<file path="config.mk">
export PLATFORM = ihp-sg13g2
export DESIGN_NAME = fifo_consumer_packer_flat
export DESIGN_NICKNAME = d
export VERILOG_FILES = /design/src/rtl/fifo_consumer_packer_if.sv /design/src/rtl/fifo_consumer_packer.sv /design/src/flat_wrapper.sv
export SDC_FILE = /design/constraint.sdc
export NUM_CORES = 1
export LEC_CHECK = 0
export ABC_AREA = 1
export BUFFER_PORTS_ARGS = -buffer_cell sg13g2_buf_1
export CAP_MARGIN = 30
export CORE_MARGIN = 30
export CORE_UTILIZATION = 55
export DETAILED_ROUTE_END_ITERATION = 16
export GPL_TIMING_DRIVEN = 0
export PLACE_DENSITY = 0.91
export SLEW_MARGIN = 20
export SYNTH_ARGS = -nofsm -noshare
export SYNTH_HDL_FRONTEND = slang
export SYNTH_SLANG_ARGS = --single-unit
</file>
<file path="constraint.sdc">
create_clock -name clk -period 2.8 [get_ports clk]
set_input_delay 0.56 -clock clk [delete_from_list [all_inputs] [get_ports clk]]
set_output_delay 0.56 -clock clk [all_outputs]
set_load 0.05 [all_outputs]
</file>
<file path="src/rtl/fifo_consumer_packer_if.sv">
// Handshake bundle between the FIFO consumer port, the packer and the wide sink.
// pk_parity exists only when FIFO_PACK_PARITY_EN is defined.
interface fifo_consumer_packer_if #(
  parameter int T_SIZE = 3,
  parameter int PACK   = 4
);
  localparam int WORD_W = T_SIZE * PACK;
  localparam int CNT_W  = $clog2(PACK + 1);

  logic              f2c_irdy;
  logic [T_SIZE-1:0] data_out;
  logic              c2f_trdy;
  logic              flush;
  logic              pk_valid;
  logic [WORD_W-1:0] pk_data;
  logic [CNT_W-1:0]  pk_count;
  logic              pk_ready;
`ifdef FIFO_PACK_PARITY_EN
  logic              pk_parity;
`endif

  // The packer is the slave; the environment (FIFO + sink) is the master.
  modport slave (
    input  f2c_irdy,
    input  data_out,
    input  flush,
    input  pk_ready,
    output c2f_trdy,
    output pk_valid,
    output pk_data,
    output pk_count
`ifdef FIFO_PACK_PARITY_EN
    ,
    output pk_parity
`endif
  );

  modport master (
    output f2c_irdy,
    output data_out,
    output flush,
    output pk_ready,
    input  c2f_trdy,
    input  pk_valid,
    input  pk_data,
    input  pk_count
`ifdef FIFO_PACK_PARITY_EN
    ,
    input  pk_parity
`endif
  );

endinterface

</file>
<file path="src/rtl/fifo_consumer_packer.sv">
// Drains T_SIZE-bit FIFO items and packs PACK of them into one wide valid/ready word.
// Optional even-parity output is enabled by defining FIFO_PACK_PARITY_EN.
module fifo_consumer_packer #(
  parameter int T_SIZE = 3,
  parameter int PACK   = 4
) (
  input  logic                  clk,
  input  logic                  rst,
  fifo_consumer_packer_if.slave bus
);
  localparam int WORD_W = T_SIZE * PACK;
  localparam int CNT_W  = $clog2(PACK + 1);

  typedef enum logic {
    FILL = 1'b0,
    HOLD = 1'b1
  } state_e;

  state_e            state_q, state_d;
  logic [CNT_W-1:0]  idx_q, idx_d;
  logic [CNT_W-1:0]  count_q, count_d;
  logic [WORD_W-1:0] asm_q, asm_d;
  logic [WORD_W-1:0] word_q, word_d;
  logic [WORD_W-1:0] asm_take;
  logic              trdy;
  logic              take;
  logic              last_slot;

  // trdy must never look at f2c_irdy, otherwise a loop forms through the FIFO.
  always_comb begin
    trdy = 1'b0;
    if (!rst) begin
      trdy = (state_q == FILL) ? 1'b1 : bus.pk_ready;
    end
  end

  assign take      = bus.f2c_irdy && trdy;
  assign last_slot = (idx_q == CNT_W'(PACK - 1));

  always_comb begin
    asm_take = asm_q;
    for (int i = 0; i < PACK; i++) begin
      if (take && (idx_q == CNT_W'(i))) begin
        asm_take[i*T_SIZE +: T_SIZE] = bus.data_out;
      end
    end
  end

  always_comb begin
    state_d = state_q;
    idx_d   = idx_q;
    asm_d   = asm_q;
    word_d  = word_q;
    count_d = count_q;
    case (state_q)
      FILL: begin
        if (take && last_slot) begin
          state_d = HOLD;
          word_d  = asm_take;
          count_d = CNT_W'(PACK);
          idx_d   = '0;
          asm_d   = '0;
        end else if (bus.flush && ((idx_q != '0) || take)) begin
          // An item arriving in the flush cycle still belongs to this word.
          state_d = HOLD;
          word_d  = asm_take;
          count_d = idx_q + CNT_W'(take);
          idx_d   = '0;
          asm_d   = '0;
        end else if (take) begin
          asm_d = asm_take;
          idx_d = idx_q + CNT_W'(1);
        end
      end
      HOLD: begin
        if (bus.pk_ready) begin
          state_d = FILL;
          if (take) begin
            asm_d = {{(WORD_W - T_SIZE){1'b0}}, bus.data_out};
            idx_d = CNT_W'(1);
          end else begin
            asm_d = '0;
            idx_d = '0;
          end
        end
      end
      default: begin
        state_d = FILL;
        idx_d   = '0;
        asm_d   = '0;
      end
    endcase
  end

  always_ff @(posedge clk or posedge rst) begin
    if (rst) begin
      state_q <= FILL;
      idx_q   <= '0;
      asm_q   <= '0;
      word_q  <= '0;
      count_q <= '0;
    end else begin
      state_q <= state_d;
      idx_q   <= idx_d;
      asm_q   <= asm_d;
      word_q  <= word_d;
      count_q <= count_d;
    end
  end

  assign bus.c2f_trdy = trdy;
  assign bus.pk_valid = (state_q == HOLD);
  assign bus.pk_data  = word_q;
  assign bus.pk_count = count_q;

`ifdef FIFO_PACK_PARITY_EN
  logic parity_q;

  always_ff @(posedge clk or posedge rst) begin
    if (rst) begin
      parity_q <= 1'b0;
    end else begin
      parity_q <= ^word_d;
    end
  end

  assign bus.pk_parity = parity_q;
`endif

endmodule

</file>
<file path="src/flat_wrapper.sv">
// flat-port wrapper written by rule: the top's interface ports become plain ports
module fifo_consumer_packer_flat 
#(
  parameter int T_SIZE = 3,
  parameter int PACK   = 4
)
  (clk, rst, bus_f2c_irdy, bus_data_out, bus_flush, bus_pk_ready, bus_c2f_trdy, bus_pk_valid, bus_pk_data, bus_pk_count);
  fifo_consumer_packer_if #(.T_SIZE(T_SIZE), .PACK(PACK)) bus_i ();
  input  logic clk;
  input  logic rst;
  input wire logic [$bits(bus_i.f2c_irdy)-1:0] bus_f2c_irdy;
  input wire logic [$bits(bus_i.data_out)-1:0] bus_data_out;
  input wire logic [$bits(bus_i.flush)-1:0] bus_flush;
  input wire logic [$bits(bus_i.pk_ready)-1:0] bus_pk_ready;
  output wire logic [$bits(bus_i.c2f_trdy)-1:0] bus_c2f_trdy;
  output wire logic [$bits(bus_i.pk_valid)-1:0] bus_pk_valid;
  output wire logic [$bits(bus_i.pk_data)-1:0] bus_pk_data;
  output wire logic [$bits(bus_i.pk_count)-1:0] bus_pk_count;
  assign bus_i.f2c_irdy = bus_f2c_irdy;
  assign bus_i.data_out = bus_data_out;
  assign bus_i.flush = bus_flush;
  assign bus_i.pk_ready = bus_pk_ready;
  assign bus_c2f_trdy = bus_i.c2f_trdy;
  assign bus_pk_valid = bus_i.pk_valid;
  assign bus_pk_data = bus_i.pk_data;
  assign bus_pk_count = bus_i.pk_count;
  fifo_consumer_packer #(.T_SIZE(T_SIZE), .PACK(PACK)) u_core (.clk(clk), .rst(rst), .bus(bus_i));
endmodule
</file>
* After elaboration in Yosys (flattened, before gate mapping) *
Index checks and enable logic that the tools add are counted.

word-level totals
  bits in registers = 31
  input port bits = 8
  output and inout port bits = 17
  logic and storage cells = 51

operators by class
  $add $sub $neg = 2
  equality and inequality tests = 5
  multiplexer cells = 26
  bitwise logic cells = 1
  reductions and logical operators = 12

operators by type and width
  operator                                                                 number
  12-bit 2-to-1 mux                                                        6
  3-bit 2-to-1 mux                                                         11
  12-bit one-hot mux with 2 select lines                                   1
  3-bit by 2-bit == test with 1-bit output, second input constant          2
  1-bit logical AND                                                        6
  1-bit 2-to-1 mux                                                         6
  3-bit one-hot mux with 2 select lines                                    1
  4-bit by 3-bit inequality test with 1-bit output, second input constant  1
  2-bit AND reduction                                                      2
  3-bit by 1-bit adder with 3-bit output                                   1
  3-bit by 1-bit adder with 3-bit output, second input constant            1
  3-bit by 1-bit == test with 1-bit output, second input constant          1
  3-bit logical NOT                                                        1
  3-bit nonzero test                                                       1
  2-bit inequality test, second input constant                             1
  1-bit one-hot mux with 2 select lines                                    1
  2-bit nonzero test                                                       1
  1-bit logical OR                                                         1
  1-bit NOT                                                                1

* Logic depth before layout (Yosys ltp) *
Gate-level depths: netlist (run 1).

  depth after elaboration = 9
  depth in mapped cells = 12

* Worst setup path after synthesis (run 1) *
OpenSTA, ideal clock, no wires.

  kind = in2reg
  start point = input port rst
  end point = register u_core.word_q[0] (netlist: u_core.bus.pk_data[0])
  arrival time = 2.001 ns
  data required time = 2.672 ns
  slack = 0.671 ns
  stages = 10
  cells stage by stage = inv_1 nand3_1 inv_4 nand3_1 buf_4 nand2_2 nand2_2 buf_4 buf_8 o21ai_1

on the way
  word-level cells in the longest chain between the ends = 6
  elaborated cells on any way between the ends = 11

ends and longest elaborated chain
  item                                                      RTL line                                                source
  start, declared                                           flat_wrapper.sv:10                                      input logic rst;
  1-bit 2-to-1 mux (*)                                      fifo_consumer_packer.sv:32                              if (!rst) begin
  1-bit logical AND (*)                                     fifo_consumer_packer.sv:37                              assign take = bus.f2c_irdy && trdy;
  1-bit logical AND or 1-bit logical OR (tied branches)     fifo_consumer_packer.sv:43, fifo_consumer_packer.sv:63
  3-bit 2-to-1 mux or 1-bit logical AND (tied branches)     fifo_consumer_packer.sv:43, fifo_consumer_packer.sv:63
  12-bit 2-to-1 mux or 2-bit nonzero test (tied branches)   -
  12-bit 2-to-1 mux or 2-bit AND reduction (tied branches)  -
  end signal, assigned                                      fifo_consumer_packer.sv:106                             word_q <= word_d;
  end, declared                                             fifo_consumer_packer.sv:23                              logic [WORD_W-1:0] word_q, word_d;

Mark *: on every way between the ends. The rest lies on a longest branch, timed or not. The select of a mux whose other input is x is not followed.
A chain may end at the register's enable or synchronous reset.

* Final worst setup path (run 1) *
  start point = input port rst
  end point = register u_core.count_q[2] (netlist: u_core.bus.pk_count[2])

on the way
  word-level cells in the longest chain between the ends = 6
  elaborated cells on any way between the ends = 10

ends and longest elaborated chain
  item                                                                            RTL line                     source
  1-bit 2-to-1 mux (*)                                                            fifo_consumer_packer.sv:32
  1-bit logical AND (*)                                                           fifo_consumer_packer.sv:37
  branches (longest 4 deep; another with 3-bit by 1-bit adder with 3-bit output)  -
  end signal, assigned                                                            fifo_consumer_packer.sv:107  count_q <= count_d;
  end, declared                                                                   fifo_consumer_packer.sv:21   logic [CNT_W-1:0] count_q, count_d;

Mark *: on every way between the ends. The select of a mux whose other input is x is not followed.

==> metrics, run 1 <==
H-Tree Depth 3; CTS tree done; Root Buffer buf_4; number of global-route vias before repair 1375; GP Congestion 0.484; max-fanout violation count 0; Port Buffers 24; Max clock buf depth 2; initial antenna violation count 0; crit path launch type primary input; CP Class primary input to flip-flop; area after detailed placement 3100 µm²; I/O pins 25; Slew headroom 0.869; number of synthesized register bits 31; die area 17400 µm²; largest net degree at the start of global routing 9; post-synthesis average cell area 14.4 µm²; Net Count, Synth around 210; Hold WS 0.285 ns; Die Height 132 µm; residual DRC count 0; Hold Buf Count CTS 0; Syn Inst Count 198; Final Hold Viols 0; core area 4870 µm²; clock share of power 0.135; synthesized cell area 2840 µm²; cell area after layout between 3000 and 4000 µm²; Pins Over Slew Limit 0; unrepaired setup endpoints after global routing false; Final setup viols 0; max cap viols 0; Worst Path Required 2.88 ns; Psw 525 µW; most frequent cells in the layout nand2_1 (69), buf_1 (35), dfrbpq_1 (31), inv_1 (23), o21ai_1 (23); initial drt markers 82; Detailed Routing Iterations Pass 1 4; aggregate global-route resource usage 0.0441; HPWL after detailed placement ~4100 µm; Final min period 2.24 ns; Pint 1060 µW; cts bufs inserted 9; data arrival time of the critical path 2.32 ns; Area Growth Syn to Fin 13.7%; post-CTS sizing 0; # rows 18; via count 1378; Synth warnings 1; post-CTS setup repair buffer count 0; Worst Tran Pin Value approximately 0.33 ns; clock-pin slew of the registers on the worst-case setup and hold paths approximately 0.030 ns; ant diodes 0; first-pass GRT wire length a little under 9000 µm; Die X 132 µm; grt ovf 0; sw frac 0.332; fin util 0.665; share of cells above drive strength 1 0.0782; Final Cycle Share 0.801; CP Max Fanout 8; leak pwr roughly 0.12 µW; final WL 5230 µm; Wirelength per Cell 21.5 µm; Worst Hold Class flip-flop to flip-flop; setup TNS 0 ns; Reg power frac 0.520; peak supply drop 2940 µV; clock skew 0.00329 ns; initial core utilization 0.585; ANT nets after route 0; fmax 446 MHz; power density cells 489 nW/µm²; post-synth cell types 16; n_taps 0; status finished clean; Critical Path Sink Type flip-flop; Via density 5.67; Sink Count 31; clock latency on the worst-skew pair 0.21 ns; most common cell after layout, fill and taps aside nand2_1; fin nets ~250; Comb pwr share 0.345; sequential fraction of the synthesis area 0.534
-- power groups by stage --
stage	clock network [µW]	logic [µW]	registers (µW)
after detailed placement	0	540	831
final	214	545	822
after global placement	0	514	826
after CTS	218	549	823
after floorplan	0	275	951
after global routing	233	605	834
-- Yosys cell counts --
| cell type | count | share of area |
|---|---|---|
| a21oi_1 | 8 | 0.026 |
| buf_2 | 3 | 0.0096 |
| buf_4 | 2 | 0.010 |
| buf_8 | 1 | 0.0083 |
| dfrbpq_1 | 31 | 0.53 |
| inv_1 | 22 | 0.042 |
| inv_4 | 1 | 0.0038 |
| nand2_1 | 69 | 0.18 |
| nand2_2 | 3 | 0.011 |
| nand3_1 | 9 | 0.029 |
| nand4_1 | 1 | 0.0038 |
| nor2_1 | 16 | 0.041 |
| nor2b_1 | 4 | 0.013 |
| nor3_1 | 3 | 0.0096 |
| o21ai_1 | 23 | 0.073 |
| xnor2_1 | 2 | 0.010 |
-- sequential cells by signal (all words and copies together) (netlist names) --
signal	flops
u_core.bus.pk_count	3
u_core.idx_q	3
u_core.bus.pk_valid	1
u_core.bus.pk_data	12
u_core.asm_q	12
-- per-layer routing --
metal,global-route usage,vias to the layer above,wire [µm]
Metal5,0,-,0
Metal4,0,0,135
Metal3,0.0629,36,2150
Metal2,0.120,602,2940
Metal1,-,740,-
-- stage by stage --
stage / instances / setup slack, ns / power (µW)
6_report: 243 / 0.557 / 1580
4_1_cts: 243 / 0.559 / 1590
3_3_place_gp: 222 / 0.247 / 1340
5_1_grt: 243 / 0.363 / 1670
2_1_floorplan: 198 / 0.671 / 1230
3_5_place_dp: 233 / 0.360 / 1370
-- worst max-delay path: stages --
cell and delay [ns]:
buf_1 0.06, inv_1 0.05, buf_1 0.19, nand3_1 0.30
inv_4 0.05, buf_1 0.16, nand3_1 0.11, buf_4 0.12
nand2_2 0.04, nand2_2 0.06, buf_4 0.09, buf_1 0.14
buf_8 0.11, buf_1 0.16, o21ai_1 0.12
-- cell type report --
type	count	area, µm²
inverter	23	131
clock buffer	9	131
multi-input combinational	138	1120
sequential	31	1520
fill	242	1630
buffer	6	79.8
clock inverter	1	5.44
timing repair buffer	35	254
-- path summary, 6_finish.rpt --
check	from	to	slack, ns	cells past startpoint
setup reg to reg	u_core.bus.pk_valid	u_core.bus.pk_count[2]	1.02	13
hold / removal	u_core.bus.pk_data[11]	u_core.bus.pk_data[11]	0.29	2
setup / recovery	rst	u_core.bus.pk_count[2]	0.56	15
hold reg to reg	u_core.bus.pk_data[11]	u_core.bus.pk_data[11]	0.29	2
min in group asynchronous	rst	u_core.bus.pk_data[8]	0.73	3
max in group asynchronous	rst	u_core.bus.pk_count[1]	1.72	4
-- cells by family after synthesis --
kind of cell	Yosys count	share of synthesized area
buffers and inverters	29	0.0740
DFF	31	0.534
AOI/OAI and AO/OA	31	0.0989
xor gates and xnor gates	2	0.0102
and+or+nand+nor	105	0.283
(Power assumes the default switching activity.)
==> run 2, diff against run 1 <==
- ABC_AREA: 1 -> 0
- CORE_ASPECT_RATIO: not set -> 1.4
- clock period: 2.8 -> 2.32 ns (I/O delays scaled with it)
==> metrics, run 2 <==
sw frac 0.267; Psw ~440 µW; crit path launch type primary input; Syn Inst Count 152; biggest area consumer among synthesized cells dfrbpq_1; Detailed Routing Iterations Pass 1 5; aggregate global-route resource usage 0.0430; Critical Path Sink Type flip-flop; final WL 5380 µm; Final min period 1.87 ns; Final setup viols 0; core area 5110 µm²; Die Height roughly 150 µm; Sink Count 31; CP Max Fanout 8; power density cells 489 nW/µm²; initial antenna violation count 0; most area-consuming cells after synthesis dfrbpq_1 (51%), mux2_1 (12%), o21ai_1 (4.6%); Worst Tran Pin Value 0.311 ns; H-Tree Depth 3; fmax between 500 and 600 MHz; Area Growth Syn to Fin 12.9%; CP Class primary input to flip-flop; most frequent cell after synthesis dfrbpq_1; Hold Buf Count CTS 0; clock latency on the worst-skew pair 0.21 ns; share of cells above drive strength 1 0.138; I/O pins 25; first-pass GRT wire length 8300 µm; initial core utilization 0.581; Max clock buf depth 2; Synth Flop Type dfrbpq_1; Worst Hold Class flip-flop to flip-flop; Commonest cells post-synth dfrbpq_1 (31), mux2_1 (20), o21ai_1 (15); Pins Over Slew Limit 0; clock share of power 0.158; most common cell after layout, fill and taps aside buf_1; ANT nets after route 0; post-CTS setup repair buffer count 0; peak supply drop around 2800 µV; post-CTS sizing 0; GP Congestion 0.508; Die X 122 µm; post-synth cell types 30; clock skew roughly 0.0036 ns; number of global-route vias before repair 1242; data arrival time of the critical path between 1.5 and 2 ns; sequential fraction of the synthesis area 0.511; Comb pwr share 0.280; synthesized cell area 2970 µm²; # rows 22; residual DRC count 0; unrepaired setup endpoints after global routing false; Final Cycle Share 0.805; setup TNS 0 ns; initial drt markers 67; pre-CTS WS ~0.24 ns; n_taps 0; cts bufs inserted 9; grt ovf 0; largest net degree at the start of global routing 9; Root Buffer buf_4; Port Buffers 24; Reg power frac 0.562; ant diodes 0; Net Count, Synth 160; Slew headroom 0.876; Final Hold Viols 0; status finished clean; number of synthesized register bits 31; Wirelength per Cell 27.4 µm; max cap viols 0; post-synthesis average cell area 19.5 µm²; die area 17900 µm²; leak pwr ~0.13 µW; Synth top area share 0.511; Worst Path Required 2.41 ns; CTS tree done; HPWL after detailed placement 4310 µm; Pint 1200 µW; via count 1257; most frequent cells in the layout buf_1 (35), dfrbpq_1 (31), mux2_1 (20), o21ai_1 (15), nand2_1 (12); Final WS setup roughly 0.45 ns; Via density 6.41; clock-pin slew of the registers on the worst-case setup and hold paths 0.04 ns; Synth warnings 1; fin nets between 200 and 250; max-fanout violation count 0
-- run 2: cell count changes after synthesis, sizes merged, moves of 4 or more --
cell / delta
nor3: +4
a22oi: +4
nand2: -59
nand2b: +7
nor2: -11
mux2: +24
inv: -13
o21ai: -8
nand3: -8
a21o: +4
and2: +6
-- run 2: power by group through the flow --
stage	registers, µW	clock network, µW	logic (µW)
after floorplan	1030	0	244
after global placement	924	0	438
after detailed placement	929	0	461
after CTS	921	268	462
after global routing	929	287	489
final	921	259	459
-- run 2: worst paths after layout --
kind,start,to,slack (ns),cells past startpoint
min in group asynchronous,rst,u_core.idx_q[2],0.72,3
max reg2reg,u_core.idx_q[0],u_core.bus.pk_data[0],0.49,10
max,rst,u_core.bus.pk_data[0],0.45,11
min reg2reg,u_core.asm_q[11],u_core.asm_q[11],0.28,1
max in group asynchronous,rst,u_core.bus.pk_data[3],1.30,4
min,u_core.asm_q[11],u_core.asm_q[11],0.28,1
-- run 2: layout make-up --
cell class | instances | area (µm²)
plain buffers | 6 | 145
flip-flops and latches | 31 | 1520
inverters | 10 | 54.4
multi-input cells | 105 | 1250
repair buffers | 34 | 247
fillers | 241 | 1760
clock inverters | 1 | 5.44
clock buffers | 9 | 131
-- run 2: through the flow --
| step | hold slack, ns | area [µm²] | power (µW) | utilization | instances |
|---|---|---|---|---|---|
| floorplan | 0.254 | 2970 | 1280 | - | 152 |
| global placement | 0.264 | 3140 | 1360 | 0.615 | 176 |
| detailed placement | 0.268 | 3220 | 1390 | 0.630 | 186 |
| CTS | 0.280 | 3350 | 1650 | 0.656 | 196 |
| global route | 0.289 | 3350 | 1700 | 0.656 | 196 |
| finish | 0.281 | 3350 | 1640 | 0.656 | 196 |
-- run 2: metal layers --
metal	GRT usage	part of all wire	wire length [µm]	vias up
Metal5	0	0	0	-
Metal1	-	-	-	647
Metal2	0.118	0.56	3040	563
Metal4	0.000514	0.051	273	0
Metal3	0.0592	0.38	2070	47
-- run 2: logic make-up (layout without fill, tap and decap cells) --
group,after synthesis,in the layout,synth area share
buf+inv,16,60,0.0672
simple gates,49,49,0.160
flops,31,31,0.511
compound gates,30,30,0.103
mux,24,24,0.149
xor+xnor,2,2,0.00977
-- run 2: worst max-delay path: stages --
cell and delay, ns:
buf_1 0.09, nand2b_1 0.10, buf_4 0.09, buf_1 0.17
a221oi_1 0.12, o21ai_1 0.09, buf_8 0.11, buf_1 0.23
buf_16 0.14, buf_1 0.16, mux2_1 0.19
==> run 3, diff against run 2 <==
- CORE_UTILIZATION: 55 -> 51
- PLACE_DENSITY: 0.91 -> 0.89
- clock period: 2.32 -> 1.65 ns (I/O delays scaled with it)
==> metrics, run 3 (same netlist as run 2, synthesis figures left out) <==
status finished clean; Via density 6.26; cts bufs inserted 9; first-pass GRT wire length 8320 µm; core area 5550 µm²; clock skew 0.00685 ns; max-fanout violation count 0; via count roughly 1200; Hold WS 0.272 ns; Metal3 usage 0.0588; residual DRC count 0; clock latency on the worst-skew pair about 0.22 ns; crit path launch type flip-flop; Max clock buf depth 2; final WL ~5400 µm; Worst Path Required between 1.5 and 2 ns; Pins Over Slew Limit 0; initial core utilization 0.535; crit path buf inv count 7; r2r worst-path depth 10; initial drt markers 66; Detailed Routing Iterations Pass 1 5; share of cells above drive strength 1 0.162; most frequent cells in the layout buf_1 (32), dfrbpq_1 (31), mux2_1 (20), o21ai_1 (15), nand2_1 (12); leak pwr between 0.15 and 0.2 µW; GR Metal2 Demand/Resource 0.112; fmax approximately 630 MHz; area after detailed placement 3220 µm²; CP dominant cell by count buf_2; Port Buffers 24; Critical Path Sink Type flip-flop; Slew headroom 0.867; cell area after layout 3370 µm²; Die Height 150 µm; CP max stage cell dfrbpq_1; Crit Reg-Reg Startpoint u_core.idx_q[0]; Worst Tran Pin Value 0.335 ns; max incr delay on CP roughly 0.22 ns; Hold Buf Count CTS 0; Sink Count 31; n_taps 0; die area 18700 µm²; Final setup viols 0; number of global-route vias before repair 1238; unrepaired setup endpoints after global routing false; data arrival time of the critical path ~1.7 ns; initial antenna violation count 0; crit path from u_core.idx_q[0]; Final Cycle Share 0.960; grt Metal4 use 0; most used routing layer Metal2; Final min period 1.58 ns; reg2reg end u_core.bus.pk_data[0]; most common cell after layout, fill and taps aside buf_1; peak supply drop 2870 µV; Worst Hold Depth 1; ANT nets after route 0; Final Hold Viols 0; fin util 0.607; aggregate global-route resource usage 0.0410; ant diodes 0; Worst Hold Class flip-flop to flip-flop; I/O pins 25; PnR Total Power 2310 µW; GP Congestion a little over 0.5; clock-pin slew of the registers on the worst-case setup and hold paths 0.04 ns; critical path cell sequence buf_16 > buf_2 > inv_2 > a221oi_1 > o21ai_1 > buf_8 > buf_2 > buf_16 > buf_2 > mux2_1; CP Max Fanout 8; # rows 23; grt ovf 0; largest net degree at the start of global routing 9; HPWL after detailed placement ~4300 µm; H-Tree Depth 3; CTS tree done; setup TNS 0 ns; fin nets 206; Reg2Reg Setup Slack 0.07 ns; CP Class flip-flop to flip-flop; Root Buffer buf_4; power density cells 686 nW/µm²; Die X 124 µm; # fillers approximately 280; max cap viols 0; Worst Hold Launch u_core.asm_q[10]; delay-heaviest family, CP buffers and inverters; Wirelength per Cell 27.3 µm; Area Growth Syn to Fin 13.4%; endpoint of the worst hold path u_core.asm_q[10]
-- run 3: how the worst max path moves through the flow --
stage,cells after the start,endpoint,slack (ns)
after floorplan,6,u_core.bus.pk_data[0],0.47
after global placement,2,u_core.bus.pk_data[7],0.27
after detailed placement,11,u_core.bus.pk_data[0],-0.31
after CTS,11,u_core.bus.pk_data[0],0.04
after global routing,10,u_core.bus.pk_data[0],0.004
final,10,u_core.bus.pk_data[0],0.07
-- run 3: routing by layer --
metal,part of all wire,wire length (µm),vias up
Metal1,-,-,647
Metal5,0,0,-
Metal2,0.58,3110,555
Metal4,0.028,153,0
Metal3,0.39,2100,32
-- run 3: worst reg2reg max path, stage by stage, from the launching register on --
cell and delay [ns]:
dfrbpq_1 0.22, buf_16 0.09, buf_2 0.13, inv_2 0.09
a221oi_1 0.18, o21ai_1 0.14, buf_8 0.11, buf_2 0.15
buf_16 0.11, buf_2 0.11, mux2_1 0.14
-- run 3: timing repair --
item	CTS	global route
resized for setup	3	2
setup buffers	1	0
pin swaps	1	0
endpoints found under the setup margin	7	4
-- run 3: area by class of cell --
class | count | area (µm²) | area share
Clock buffer | 9 | 131 | 0.0388
Buffer | 6 | 145 | 0.0431
Multi-Input combinational cell | 105 | 1250 | 0.372
Sequential cell | 31 | 1520 | 0.451
Timing Repair Buffer | 35 | 261 | 0.0775
Inverter | 10 | 56.2 | 0.0167
Clock inverter | 1 | 5.44 | 0.00162
-- run 3: through the flow --
stage	setup WS (ns)	instances
global placement	0.273	176
CTS	0.0389	197
floorplan	0.474	152
global route	0.00380	197
detailed placement	-0.312	186
finish	0.0652	197
-- run 3: power by group --
| group | total, µW | switching, µW | internal (µW) |
|---|---|---|---|
| Clock | 368 | 167 | 201 |
| Sequential | 1290 | 58.9 | 1230 |
| Combinational | 651 | 393 | 257 |
| Total | 2310 | 620 | 1690 |
